[src/rtl/p23_uart_tx_fifo_if.sv]
// CPU-side request/acknowledge bus of the UART transmit FIFO.
interface p23_uart_tx_fifo_if;
  logic        valid;
  logic [3:0]  wstrb;
  logic        sel_status;
  logic [7:0]  wdata;
  logic        ready;
  logic [31:0] rdata;

  modport master (output valid, wstrb, sel_status, wdata, input ready, rdata);
  modport slave  (input valid, wstrb, sel_status, wdata, output ready, rdata);
endinterface

[src/rtl/p23_uart_tx_fifo.sv]
// Byte FIFO between a CPU bus and a UART transmitter; a drain FSM launches
// one byte per tx_valid pulse and holds off for a guard window.
module p23_uart_tx_fifo #(
  parameter int unsigned DEPTH = 16,
  parameter int unsigned GUARD = 2
) (
  input  logic                 clk,
  input  logic                 rst_n,
  p23_uart_tx_fifo_if.slave    bus,
  output logic                 tx_valid,
  output logic [7:0]           tx_data,
  input  logic                 tx_busy
);
  localparam int unsigned AW = $clog2(DEPTH);
  localparam int unsigned CW = (GUARD > 1) ? $clog2(GUARD) : 1;
  localparam logic [7:0]  DEPTH_B = 8'(DEPTH);

  typedef enum logic [1:0] {S_IDLE, S_LAUNCH, S_GUARD, S_WAIT} state_t;

  state_t        state_q, state_d;
  logic [CW-1:0] guard_cnt_q, guard_cnt_d;
  logic [AW:0]   wr_ptr_q, wr_ptr_d, rd_ptr_q, rd_ptr_d;
  logic [AW:0]   count;
  logic          ready_q, ready_d;
  logic [31:0]   rdata_q, rdata_d;
  logic [7:0]    tx_data_q, tx_data_d;
  logic [7:0]    mem_q [DEPTH];

  logic       empty, full, is_write, data_write, accept, push, pop;
  logic [7:0] level;

  assign empty      = (wr_ptr_q == rd_ptr_q);
  assign full       = (wr_ptr_q[AW] != rd_ptr_q[AW]) &&
                      (wr_ptr_q[AW-1:0] == rd_ptr_q[AW-1:0]);
  assign count      = wr_ptr_q - rd_ptr_q;
  assign level      = 8'(count);
  assign is_write   = |bus.wstrb;
  assign data_write = is_write && !bus.sel_status;
  // A data write into a full FIFO stalls even if a pop happens this cycle.
  assign accept     = bus.valid && !ready_q && !(data_write && full);
  assign push       = accept && data_write;

  always_comb begin
    ready_d  = accept;
    rdata_d  = '0;
    wr_ptr_d = wr_ptr_q + {{AW{1'b0}}, push};
    if (accept && !is_write) begin
      if (bus.sel_status) rdata_d = {16'b0, level, 6'b0, full, empty};
      else                rdata_d = {24'b0, DEPTH_B};
    end
  end

  always_comb begin
    state_d     = state_q;
    guard_cnt_d = guard_cnt_q;
    tx_data_d   = tx_data_q;
    pop         = 1'b0;
    case (state_q)
      S_IDLE: begin
        if (!empty && !tx_busy) begin
          state_d   = S_LAUNCH;
          tx_data_d = mem_q[rd_ptr_q[AW-1:0]];
        end
      end
      S_LAUNCH: begin
        pop         = 1'b1;
        guard_cnt_d = '0;
        state_d     = (GUARD == 0) ? S_WAIT : S_GUARD;
      end
      S_GUARD: begin
        if (guard_cnt_q == CW'(GUARD - 1)) begin
          state_d     = S_WAIT;
          guard_cnt_d = '0;
        end else begin
          guard_cnt_d = guard_cnt_q + 1'b1;
        end
      end
      S_WAIT: begin
        if (!tx_busy) state_d = S_IDLE;
      end
      default: state_d = S_IDLE;
    endcase
    rd_ptr_d = rd_ptr_q + {{AW{1'b0}}, pop};
  end

  always_ff @(posedge clk) begin
    if (push) mem_q[wr_ptr_q[AW-1:0]] <= bus.wdata;
  end

  always_ff @(posedge clk) begin
    if (!rst_n) begin
      state_q     <= S_IDLE;
      guard_cnt_q <= '0;
      wr_ptr_q    <= '0;
      rd_ptr_q    <= '0;
      ready_q     <= 1'b0;
      rdata_q     <= '0;
      tx_data_q   <= '0;
    end else begin
      state_q     <= state_d;
      guard_cnt_q <= guard_cnt_d;
      wr_ptr_q    <= wr_ptr_d;
      rd_ptr_q    <= rd_ptr_d;
      ready_q     <= ready_d;
      rdata_q     <= rdata_d;
      tx_data_q   <= tx_data_d;
    end
  end

  assign bus.ready = ready_q;
  assign bus.rdata = rdata_q;
  assign tx_valid  = (state_q == S_LAUNCH);
  assign tx_data   = tx_data_q;
endmodule

[src/flat_wrapper.sv]
// flat-port wrapper written by rule: the top's interface ports become plain ports
module p23_uart_tx_fifo_flat 
#(
  parameter int unsigned DEPTH = 16,
  parameter int unsigned GUARD = 2
)
  (clk, rst_n, tx_valid, tx_data, tx_busy, bus_valid, bus_wstrb, bus_sel_status, bus_wdata, bus_ready, bus_rdata);
  p23_uart_tx_fifo_if bus_i ();
  input  logic clk;
  input  logic rst_n;
  output logic tx_valid;
  output logic [7:0] tx_data;
  input  logic tx_busy;
  input wire logic [$bits(bus_i.valid)-1:0] bus_valid;
  input wire logic [$bits(bus_i.wstrb)-1:0] bus_wstrb;
  input wire logic [$bits(bus_i.sel_status)-1:0] bus_sel_status;
  input wire logic [$bits(bus_i.wdata)-1:0] bus_wdata;
  output wire logic [$bits(bus_i.ready)-1:0] bus_ready;
  output wire logic [$bits(bus_i.rdata)-1:0] bus_rdata;
  assign bus_i.valid = bus_valid;
  assign bus_i.wstrb = bus_wstrb;
  assign bus_i.sel_status = bus_sel_status;
  assign bus_i.wdata = bus_wdata;
  assign bus_ready = bus_i.ready;
  assign bus_rdata = bus_i.rdata;
  p23_uart_tx_fifo #(.DEPTH(DEPTH), .GUARD(GUARD)) u_core (.clk(clk), .rst_n(rst_n), .bus(bus_i), .tx_valid(tx_valid), .tx_data(tx_data), .tx_busy(tx_busy));
endmodule
[config.mk]
export PLATFORM = asap7
export DESIGN_NAME = p23_uart_tx_fifo_flat
export DESIGN_NICKNAME = d
export VERILOG_FILES = /design/src/rtl/p23_uart_tx_fifo_if.sv /design/src/rtl/p23_uart_tx_fifo.sv /design/src/flat_wrapper.sv
export SDC_FILE = /design/constraint.sdc
export NUM_CORES = 1
export LEC_CHECK = 0
export ABC_CLOCK_PERIOD_IN_PS = 650
export BUFFER_PORTS_ARGS = -buffer_cell BUFx3_ASAP7_75t_R
export CAP_MARGIN = 5
export CORE_MARGIN = 1.2
export CORE_UTILIZATION = 60
export CORNER = TC
export DETAILED_ROUTE_END_ITERATION = 8
export PLACE_DENSITY = 0.81
export SLEW_MARGIN = 10
export SYNTH_ARGS = -nofsm -noshare
export SYNTH_HDL_FRONTEND = slang
export SYNTH_SLANG_ARGS = --single-unit
[constraint.sdc]
# times in ps, capacitances in fF
create_clock -name clk -period 650 [get_ports clk]
set_input_delay 32.5 -clock clk [delete_from_list [all_inputs] [get_ports clk]]
set_output_delay 32.5 -clock clk [all_outputs]
set_load 0.5 [all_outputs]
==> metrics.txt, run 1 <==
Final setup viols=0; flop2flop setup slack=207 ps; crit path kind=reg -> reg; largest area contributor in the netlist=DFFHQNx1; share of layout cells above drive strength 1=26.3%; clk buf depth=2; overall die width=16.0 um; CP arrival=521 ps; Crit. End Element=flop; Fin. Hold Viols=0; Starting Density=62.0%; Synth top area share=41.6%; Filler cells=823; Slew HR=24.1%; Netlist cell types=35; Pwr Total=714 uW; Placer Congestion=0.554; die area=256 sq um; pin count of the biggest net entering global routing=69; r2r endpoint=u_core.mem_q[0][0]$_DFFE_PP_; Final nets=884; Static Leakage=0.112 uW; post-route setup slack=207 ps; WHS Endpoint=u_core.bus.rdata[0]$_SDFF_PN0_; Root Driver=BUFx4; hold slack=0.783 ps; commonest non-fill, non-tap cells in the layout=DFFHQNx1, NOR2x1, AO21x1; post-synthesis cell count=854; GRT overflow=0; dpl hpwl=1.41 mm; Setup Buffers After CTS=0; Synth Register Bits=158; wl on M2=794 um; Area Growth Syn to Fin=6.54%; Slew Viols, Final=0; number of global-route vias before repair=6708; min Tclk post-route=443 ps; Least-Margin Pin Slew=243 ps; Crit Reg-Reg Startpoint=u_core.wr_ptr_q[0]$_SDFF_PN0_; wire length after detailed routing=2.12 mm; pre-CTS setup slack=217 ps; CTS tree=done; main area contributors after synthesis=DFFHQNx1, NOR2x1, AO21x1; drt wl/cell=2.18 um; WHS Path Cells=4; M4 WL=235 um; PwrDens=6050 mW/mm^2; critical-path maximum fanout=16; Worst EP required=728 ps; status=complete, no violations; DR WL M3=1.05 mm; synthesized cell area=111 sq um; Min-Delay Path Class=in -> reg; I/O pin count=59; Clock transition at path regs=16 ps; RSZ-0062 raised after global routing=false; worst skew pair latency=87 ps; CP startpoint kind=flop; Starting DRT DRC Count=134; FF-to-FF path depth=6; number of clock sinks=158; final worst-path cycle share=68.1%; register area share after synthesis=41.6%; H-tree levels=4; Fin Setup TNS=0 ps; Residual DRC=0; Antenna diodes=0; DR top layer=M5; fmax=2260 MHz; DR pass1 iterations=3; via count=7331; core area=179 sq um; first-pass GRT wire length=3.34 mm; Die H=16.0 um; Peak VDD IR=2.35 mV; syn avg cell area=0.130 sq um; PortBufs=34; commonest non-fill, non-tap cell in the layout=DFFHQNx1; Num CTS Buffers=17; hold_sp=bus_sel_status; Max Cap Viol=0; Final Skew=5.79 ps; DRT antenna net count=0; vias per cell=7.52; num rows=49; gr usage total=10.0%; warnings from Yosys=1
==> cells in the mapped netlist, drive strengths merged <==
cell      n
DFFHQN  158
AO21    147
NOR2    129
BUF      89
NAND2    69
INV      67
OA211    36
AND2     32
OA21     25
OR3      21
AND3     17
AND4     13
AOI221    9
AND5      8
AO33      6
XOR2      6
AO32      4
XNOR2     4
FA        3
NAND3     2
OR4       2
OR5       2
AO221     1
AOI21     1
OAI21     1
OR2       1
TIELO     1
==> cell type report <==
cell class	count	area (sq um)	share of cell area [%]
clock buffer	25	5.76	4.88
tap	98	2.86	2.42
inverter	67	2.93	2.48
multi-input combinational	539	53.9	45.7
timing repair buffer	57	4.74	4.02
clock inverter	7	0.627	0.531
sequential	158	46.1	39.1
tie	24	1.05	0.890
==> timing repair <==
action	CTS	global route
gates resized for setup	0	0
hold endpoints to repair	146	3
hold buffers	14	3
==> registers in the layout, indices dropped and copies added, names as in the netlist <==
register,count
u_core.mem_q,128
u_core.bus.rdata,8
u_core.tx_data,8
u_core.rd_ptr_q,5
u_core.wr_ptr_q,5
u_core.state_q,2
u_core.bus.ready,1
u_core.guard_cnt_q,1
==> cells by family (layout without fill, tap and decap cells) <==
logic type,after synthesis,after routing,share of synthesized area [%]
AO/OA/AOI/OAI,230,230,21.2
XOR/XNOR,10,10,1.49
adder cells (fa/ha/maj),3,3,0.553
buffers and inverters,156,156,9.66
flip-flops,158,158,41.6
other,1,24,0.0395
AND/OR/NAND/NOR,296,296,25.5
==> per-layer routing <==
layer | GRT usage [%] | up-vias
M2 | 23.0 | 3971
M6 | 0 | 0
M1 | - | 2814
M5 | 2.24 | 0
M4 | 2.83 | 53
M7 | 0 | -
M3 | 20.4 | 493
==> worst max-delay path, stage by stage (launching register included) <==
cell and delay, ps:
DFFHQNx1 109, XOR2x1 45, OR5x1 80, BUFx3 53, AND3x1 88, NOR2x1 27, AO21x1 26
==> where the power goes <==
group | internal [uW] | leakage (uW) | total (uW) | switching [uW]
registers | 315 | 0.0342 | 328 | 12.8
clock network | 193 | 0.00952 | 309 | 116
logic | 43.1 | 0.0683 | 77.4 | 34.2
total | 551 | 0.112 | 714 | 163
==> stage by stage <==
stage / utilization (%) / instances / area, sq um
floorplan: - / 877 / 112
global placement: 61.8 / 926 / 110
detailed placement: 61.8 / 926 / 110
CTS: 66.0 / 972 / 118
global route: 66.1 / 975 / 118
finish: 66.1 / 975 / 118
==> worst max-delay path by stage <==
stage | startpoint | to | slack, ps | cells after the start
global placement | u_core.wr_ptr_q[0]$_SDFF_PN0_ | u_core.wr_ptr_q[4]$_SDFF_PN0_ | 227 | 5
floorplan | u_core.rd_ptr_q[0]$_SDFF_PN0_ | u_core.bus.rdata[12]$_SDFF_PN0_ | 320 | 11
CTS | u_core.wr_ptr_q[0]$_SDFF_PN0_ | u_core.mem_q[0][7]$_DFFE_PP_ | 215 | 6
global route | u_core.wr_ptr_q[0]$_SDFF_PN0_ | u_core.mem_q[0][7]$_DFFE_PP_ | 194 | 6
finish | u_core.wr_ptr_q[0]$_SDFF_PN0_ | u_core.mem_q[0][0]$_DFFE_PP_ | 207 | 6
detailed placement | u_core.wr_ptr_q[0]$_SDFF_PN0_ | u_core.wr_ptr_q[4]$_SDFF_PN0_ | 217 | 5
Power figures use the tool's default switching activity.
==> run 2, diff against run 1 <==
--- a/config.mk
+++ b/config.mk
@@ -5,14 +5,15 @@
 export SDC_FILE = /design/constraint.sdc
 export NUM_CORES = 1
 export LEC_CHECK = 0
-export ABC_CLOCK_PERIOD_IN_PS = 650
+export ABC_AREA = 1
+export ABC_CLOCK_PERIOD_IN_PS = 397
 export BUFFER_PORTS_ARGS = -buffer_cell BUFx3_ASAP7_75t_R
 export CAP_MARGIN = 5
 export CORE_MARGIN = 1.2
-export CORE_UTILIZATION = 60
+export CORE_UTILIZATION = 55
 export CORNER = TC
 export DETAILED_ROUTE_END_ITERATION = 8
-export PLACE_DENSITY = 0.81
+export PLACE_DENSITY = 0.78
 export SLEW_MARGIN = 10
 export SYNTH_ARGS = -nofsm -noshare
 export SYNTH_HDL_FRONTEND = slang
==> constraint.sdc (replaced) <==
# times in ps, capacitances in fF
create_clock -name clk -period 397 [get_ports clk]
set_input_delay 19.85 -clock clk [delete_from_list [all_inputs] [get_ports clk]]
set_output_delay 19.85 -clock clk [all_outputs]
set_load 0.5 [all_outputs]
==> run 2 against run 1 <==
Effect of this change:
- clock power increased by 58%
- cell count up 22%
- non-clock buffer count up 40
- final area is 17% higher
- sequential share of layout area shrank 5.6 points
- critical path type unchanged
==> metrics.txt, run 2 <==
status=complete, no violations; Starting DRT DRC Count=268; WHS Path Cells=7; num rows=56; Residual DRC=0; Slew HR=46.7%; crit-path max cell delay=76 ps; Min-Delay Path Class=in -> reg; compound-cell area share of the yosys netlist=24.4%; Num CTS Buffers=17; Final Skew=6.29 ps; slowest CP cell=DFFHQNx1; Netlist cell types=31; delay-heaviest family, CP=simple AND/OR/NAND/NOR gates; drt wl/cell=2.35 um; crit path cell chain=XOR2x2, NOR2x1, NAND3x2, NAND3x2, BUFx6f, NOR2x1, AO21x1, NAND2x1; Critical Path Stages=8; ys flop type=DFFHQNx1; DR pass1 iterations=4; Final nets=1088; largest area contributor in the netlist=DFFHQNx1; Logic pwr share=27.3%; Area Growth Syn to Fin=7.39%; CP arrival=432 ps; number of global-route vias before repair=8163; GRT overflow=0; H-tree levels=4; Peak VDD IR=3.91 mV; Fin. Hold Viols=0; via count=9189; vias per cell=7.70; flop2flop setup slack=35 ps; Fin Setup TNS=0 ps; synthesized cell area=128 sq um; Synth Register Bits=158; Static Leakage=0.128 uW; FF-to-FF path depth=8; Least-Margin Pin Slew=171 ps; Slew Viols, Final=0; warnings from Yosys=1; WHS Endpoint=u_core.state_q[0]$_SDFFE_PN0P_; dpl hpwl=1.84 mm; main combinational cell family by area after synthesis=simple AND/OR/NAND/NOR gates; top-count cell post-synth=AO21x1; placed insts=1131; overall die width=17.7 um; CP startpoint kind=flop; Max Cap Viol=0; worst skew pair latency=86 ps; hold_sp=tx_busy; post-synthesis xor/xnor area fraction=1.37%; Clock transition at path regs=17 ps; die area=312 sq um; PwrDens=10400 mW/mm^2; Root Driver=BUFx4; Synth top cells by count=AO21x1, DFFHQNx1, NAND2x1, BUFx2, INVx1; CP bufs+invs=1; commonest non-fill, non-tap cells in the layout=AO21x1, DFFHQNx1, NAND2x1; RSZ-0062 raised after global routing=false; fmax=2760 MHz; crit path kind=reg -> reg; share of layout cells above drive strength 1=18.4%; Adder-Cell Fraction of Synth Area=0.477%; r2r endpoint=u_core.mem_q[0][6]$_DFFE_PP_; number of clock sinks=158; critical-path maximum fanout=27; final worst-path cycle share=91.3%; Clk network pwr share=34.1%; post-synthesis cell count=1051; CTS tree=done; commonest non-fill, non-tap cell in the layout=AO21x1; pin count of the biggest net entering global routing=78; post-synthesis simple-gate area fraction=27.3%; Die H=17.7 um; Setup Buffers After CTS=0; Antenna diodes=0; NetSw=438 uW; DRT antenna net count=0; Synth top area share=35.9%; PortBufs=34; Final setup viols=0; Worst Setup SP=u_core.wr_ptr_q[1]$_SDFF_PN0_; ys async rst share=0%; core area=230 sq um; main area contributors after synthesis=DFFHQNx1, AO21x1, NAND2x1; Sw Ratio=30.7%; Final Non-Filler Cells=1193; min Tclk post-route=362 ps; I/O pin count=59; Crit. End Element=flop; max FFs per register=128; Pint=990 uW; first-pass GRT wire length=4.31 mm; gr usage total=10.7%; register area share after synthesis=35.9%; Crit Reg-Reg Startpoint=u_core.wr_ptr_q[1]$_SDFF_PN0_; Worst EP required=467 ps; Placer Congestion=0.579; Flop pwr share=38.6%; Starting Density=55.8%; wire length after detailed routing=2.80 mm; clk buf depth=2; syn avg cell area=0.122 sq um
run 2: changes by cell type in the layout (fill, tap and decap cells not counted), sizes merged, moves of 20 or more:
cell	before	now
OA211	36	1
BUF	82	119
NAND3	2	36
AOI21	1	21
NOR2	129	58
AO21	147	202
OR4	2	72
OAI21	1	54
NAND2	69	139
INV	74	94
run 2: per-layer routing:
metal / wire (um) / track usage (%)
M5: 61 / 2.24
M7: 0 / 0
M6: 0 / 0
M2: 960 / 24.1
M4: 329 / 2.33
M3: 1450 / 22.8
run 2: per-stage QoR:
step	setup WS (ps)	utilization, %	cell area [sq um]	power (uW)	hold slack [ps]
2_1_floorplan	71.5	-	129	911	22.6
3_3_place_gp	45.0	56.1	129	948	43.7
3_5_place_dp	40.8	56.1	129	950	43.9
4_1_cts	40.7	59.9	138	1430	1.29
5_1_grt	26.2	59.9	138	1460	1.26
6_report	34.7	59.9	138	1430	2.82
run 2: worst max-delay path by stage:
stage	to	slack [ps]
after detailed placement	u_core.mem_q[14][7]$_DFFE_PP_	41
after global placement	u_core.mem_q[14][7]$_DFFE_PP_	45
final	u_core.mem_q[0][6]$_DFFE_PP_	35
after floorplan	u_core.bus.rdata[12]$_SDFF_PN0_	72
after CTS	u_core.mem_q[14][7]$_DFFE_PP_	41
after global routing	u_core.mem_q[0][6]$_DFFE_PP_	26
run 2: timing repair:
item | 4_1_cts | 5_1_grt
gates resized for setup | 0 | 0
hold endpoints to repair | 62 | 0
hold buffers | 30 | 0
run 2: power groups by stage:
stage                     sequential (uW)  clock, uW  combinational, uW
after floorplan                       562          0                349
after global placement                567          0                380
after detailed placement              568          0                383
after CTS                             552        487                389
after global routing                  552        500                408
final                                 551        487                390
run 2: area by class of cell:
class	count	area, sq um
clock inverters	10	1.43
fillers	1163	92.4
inverters	86	3.81
well taps	112	3.27
flip-flops and latches	158	46.1
multi-input cells	684	68.7
repair buffers	97	8.51
tie cells	24	1.05
clock buffers	22	5.00
run 2: worst register-to-register path: cells and delay by family, from the launching register on:
kind / cells / stage delay [ps]
flip-flops: 1 / 75
AO/OA/AOI/OAI: 1 / 47
XOR/XNOR: 1 / 41
AND/OR/NAND/NOR: 5 / 147
buffers and inverters: 1 / 37
run 2: cells by family (layout without fill, tap and decap cells):
kind of cell | count (synthesis) | after routing
compound gates | 318 | 318
xor+xnor | 11 | 11
fa+ha+maj | 3 | 3
buf+inv | 208 | 215
flops | 158 | 158
other cells | 1 | 24
simple gates | 352 | 352
==> run 3, diff against run 2 <==
--- a/config.mk
+++ b/config.mk
@@ -10,10 +10,10 @@
 export BUFFER_PORTS_ARGS = -buffer_cell BUFx3_ASAP7_75t_R
 export CAP_MARGIN = 5
 export CORE_MARGIN = 1.2
-export CORE_UTILIZATION = 55
+export CORE_UTILIZATION = 36
 export CORNER = TC
 export DETAILED_ROUTE_END_ITERATION = 8
-export PLACE_DENSITY = 0.78
+export PLACE_DENSITY = 0.56
 export SLEW_MARGIN = 10
 export SYNTH_ARGS = -nofsm -noshare
 export SYNTH_HDL_FRONTEND = slang
==> run 3 against run 2 <==
Effect of this change:
- setup slack better by 11 ps
- critical path depth unchanged
- clock power down 4.7%
- sequential share of layout area down 0.34 points
- critical path type unchanged
- largest power group unchanged
- largest cell class unchanged
- critical endpoint unchanged
==> metrics.txt, run 3 (synthesis results as in run 2) <==
status=complete, no violations; overall die width=21.3 um; CTS tree=done; Num CTS Buffers=17; min Tclk post-route=351 ps; PwrDens=10100 mW/mm^2; Area Growth Syn to Fin=8.51%; commonest non-fill, non-tap cell in the layout=AO21x1; H-tree levels=4; RSZ-0062 raised after global routing=false; die area=453 sq um; DR pass1 iterations=3; Antenna diodes=0; CP startpoint kind=flop; Core Util, Final=39.8%; Slew HR=50.2%; Crit. End Element=flop; Starting Density=36.7%; I/O pin count=59; Slew Viols, Final=0; Peak VDD IR=5.04 mV; WHS Endpoint=u_core.state_q[0]$_SDFFE_PN0P_; FF-to-FF path depth=8; M4 WL=230 um; pin count of the biggest net entering global routing=78; wire length after detailed routing=3.19 mm; crit path kind=reg -> reg; share of layout cells above drive strength 1=18.9%; CP arrival=422 ps; Placer Congestion=0.558; commonest non-fill, non-tap cells in the layout=AO21x1, DFFHQNx1, NAND2x1; crit-path max cell delay=72 ps; first-pass GRT wire length=4.73 mm; Die H=21.3 um; Clock transition at path regs=17 ps; Root Driver=BUFx4; Final nets=1095; final worst-path cycle share=88.5%; Final Skew=6.37 ps; crit path cell chain=XOR2x2, NOR2x1, NAND3x2, NAND3x2, BUFx3, NOR2x1, AO21x1, NAND2x1; dpl hpwl=2.09 mm; vias per cell=7.33; Worst EP required=468 ps; number of clock sinks=158; drt wl/cell=2.60 um; Final setup viols=0; post-route setup slack=45.7 ps; Fin Setup TNS=0 ps; gr usage total=8.46%; DRT antenna net count=0; max FFs per register=128; clk buf depth=2; via count=8991; # resized after CTS=0; r2r endpoint=u_core.mem_q[0][6]$_DFFE_PP_; Least-Margin Pin Slew=159 ps; DR WL M3=1.60 mm; hold_sp=tx_busy; Static Leakage=0.129 uW; Residual DRC=0; number of global-route vias before repair=7956; Starting DRT DRC Count=161; Setup Buffers After CTS=0; slowest CP cell=DFFHQNx2; Min-Delay Path Class=in -> reg; num rows=69; Fin. Hold Viols=0; Max Cap Viol=0; fmax=2850 MHz; hold slack=3.60 ps; Crit Reg-Reg Startpoint=u_core.rd_ptr_q[0]$_SDFF_PN0_; flop2flop setup slack=46 ps; wl on M2=1.30 mm; Filler cells=1702; PortBufs=34; core area=350 sq um; pre-CTS setup slack=54.3 ps; GRT overflow=0; worst skew pair latency=88 ps; critical-path maximum fanout=16; WHS Path Cells=7
==> run 3: cell types whose count changed in the layout (fill, tap and decap cells not counted), sizes merged <==
cell and change:
BUF +4, CKINVDC +3
==> run 3: critical path, delay by kind of cell (launching register included) <==
kind                      cells  cell delay [ps]
buffers and inverters         1               39
AOI/OAI and AO/OA             1               45
and+or+nand+nor               5              136
DFF                           1               72
xor gates and xnor gates      1               34
==> run 3: metal layers <==
| metal | track usage [%] | share of wire [%] | vias to the layer above |
|---|---|---|---|
| M1 | - | - | 3516 |
| M2 | 20.1 | 41 | 4994 |
| M3 | 17.4 | 50 | 435 |
| M4 | 1.85 | 7.2 | 46 |
| M5 | 1.70 | 1.6 | 0 |
| M6 | 0 | 0 | 0 |
| M7 | 0 | 0 | - |
==> run 3: worst max-delay path by stage <==
stage / start / to / cells after the start
2_1_floorplan: u_core.rd_ptr_q[0]$_SDFF_PN0_ / u_core.bus.rdata[12]$_SDFF_PN0_ / 10
3_3_place_gp: u_core.rd_ptr_q[0]$_SDFF_PN0_ / u_core.mem_q[0][6]$_DFFE_PP_ / 8
3_5_place_dp: u_core.rd_ptr_q[0]$_SDFF_PN0_ / u_core.mem_q[2][2]$_DFFE_PP_ / 8
4_1_cts: u_core.rd_ptr_q[0]$_SDFF_PN0_ / u_core.mem_q[2][2]$_DFFE_PP_ / 8
5_1_grt: u_core.rd_ptr_q[0]$_SDFF_PN0_ / u_core.mem_q[0][1]$_DFFE_PP_ / 8
6_report: u_core.rd_ptr_q[0]$_SDFF_PN0_ / u_core.mem_q[0][6]$_DFFE_PP_ / 8
==> run 3: through the flow <==
stage | total power, uW | std cells | area (sq um)
floorplan | 911 | 1074 | 129
global placement | 955 | 1163 | 130
detailed placement | 955 | 1163 | 130
CTS | 1410 | 1225 | 139
global route | 1450 | 1226 | 139
finish | 1410 | 1226 | 139
==> run 3: layout make-up <==
type                    count  area (sq um)  share of cell area (%)
flip-flops and latches    158          46.1                    33.1
multi-input cells         684          68.7                    49.3
repair buffers            104          8.94                    6.42
clock inverters            13          2.43                    1.75
inverters                  86          3.81                    2.73
well taps                 138          4.02                    2.89
clock buffers              19          4.24                    3.05
tie cells                  24          1.05                   0.754
==> run 3: report_power, final <==
| group | switching (uW) | internal [uW] |
|---|---|---|
| clock | 216 | 247 |
| sequential | 19.6 | 530 |
| combinational | 215 | 179 |
| total | 451 | 956 |
==> run 3: repair_timing <==
| action | CTS | global route |
|---|---|---|
| hold buffers | 30 | 1 |
| endpoints found under the hold margin | 61 | 1 |
| endpoints found under the setup margin | 0 | 0 |
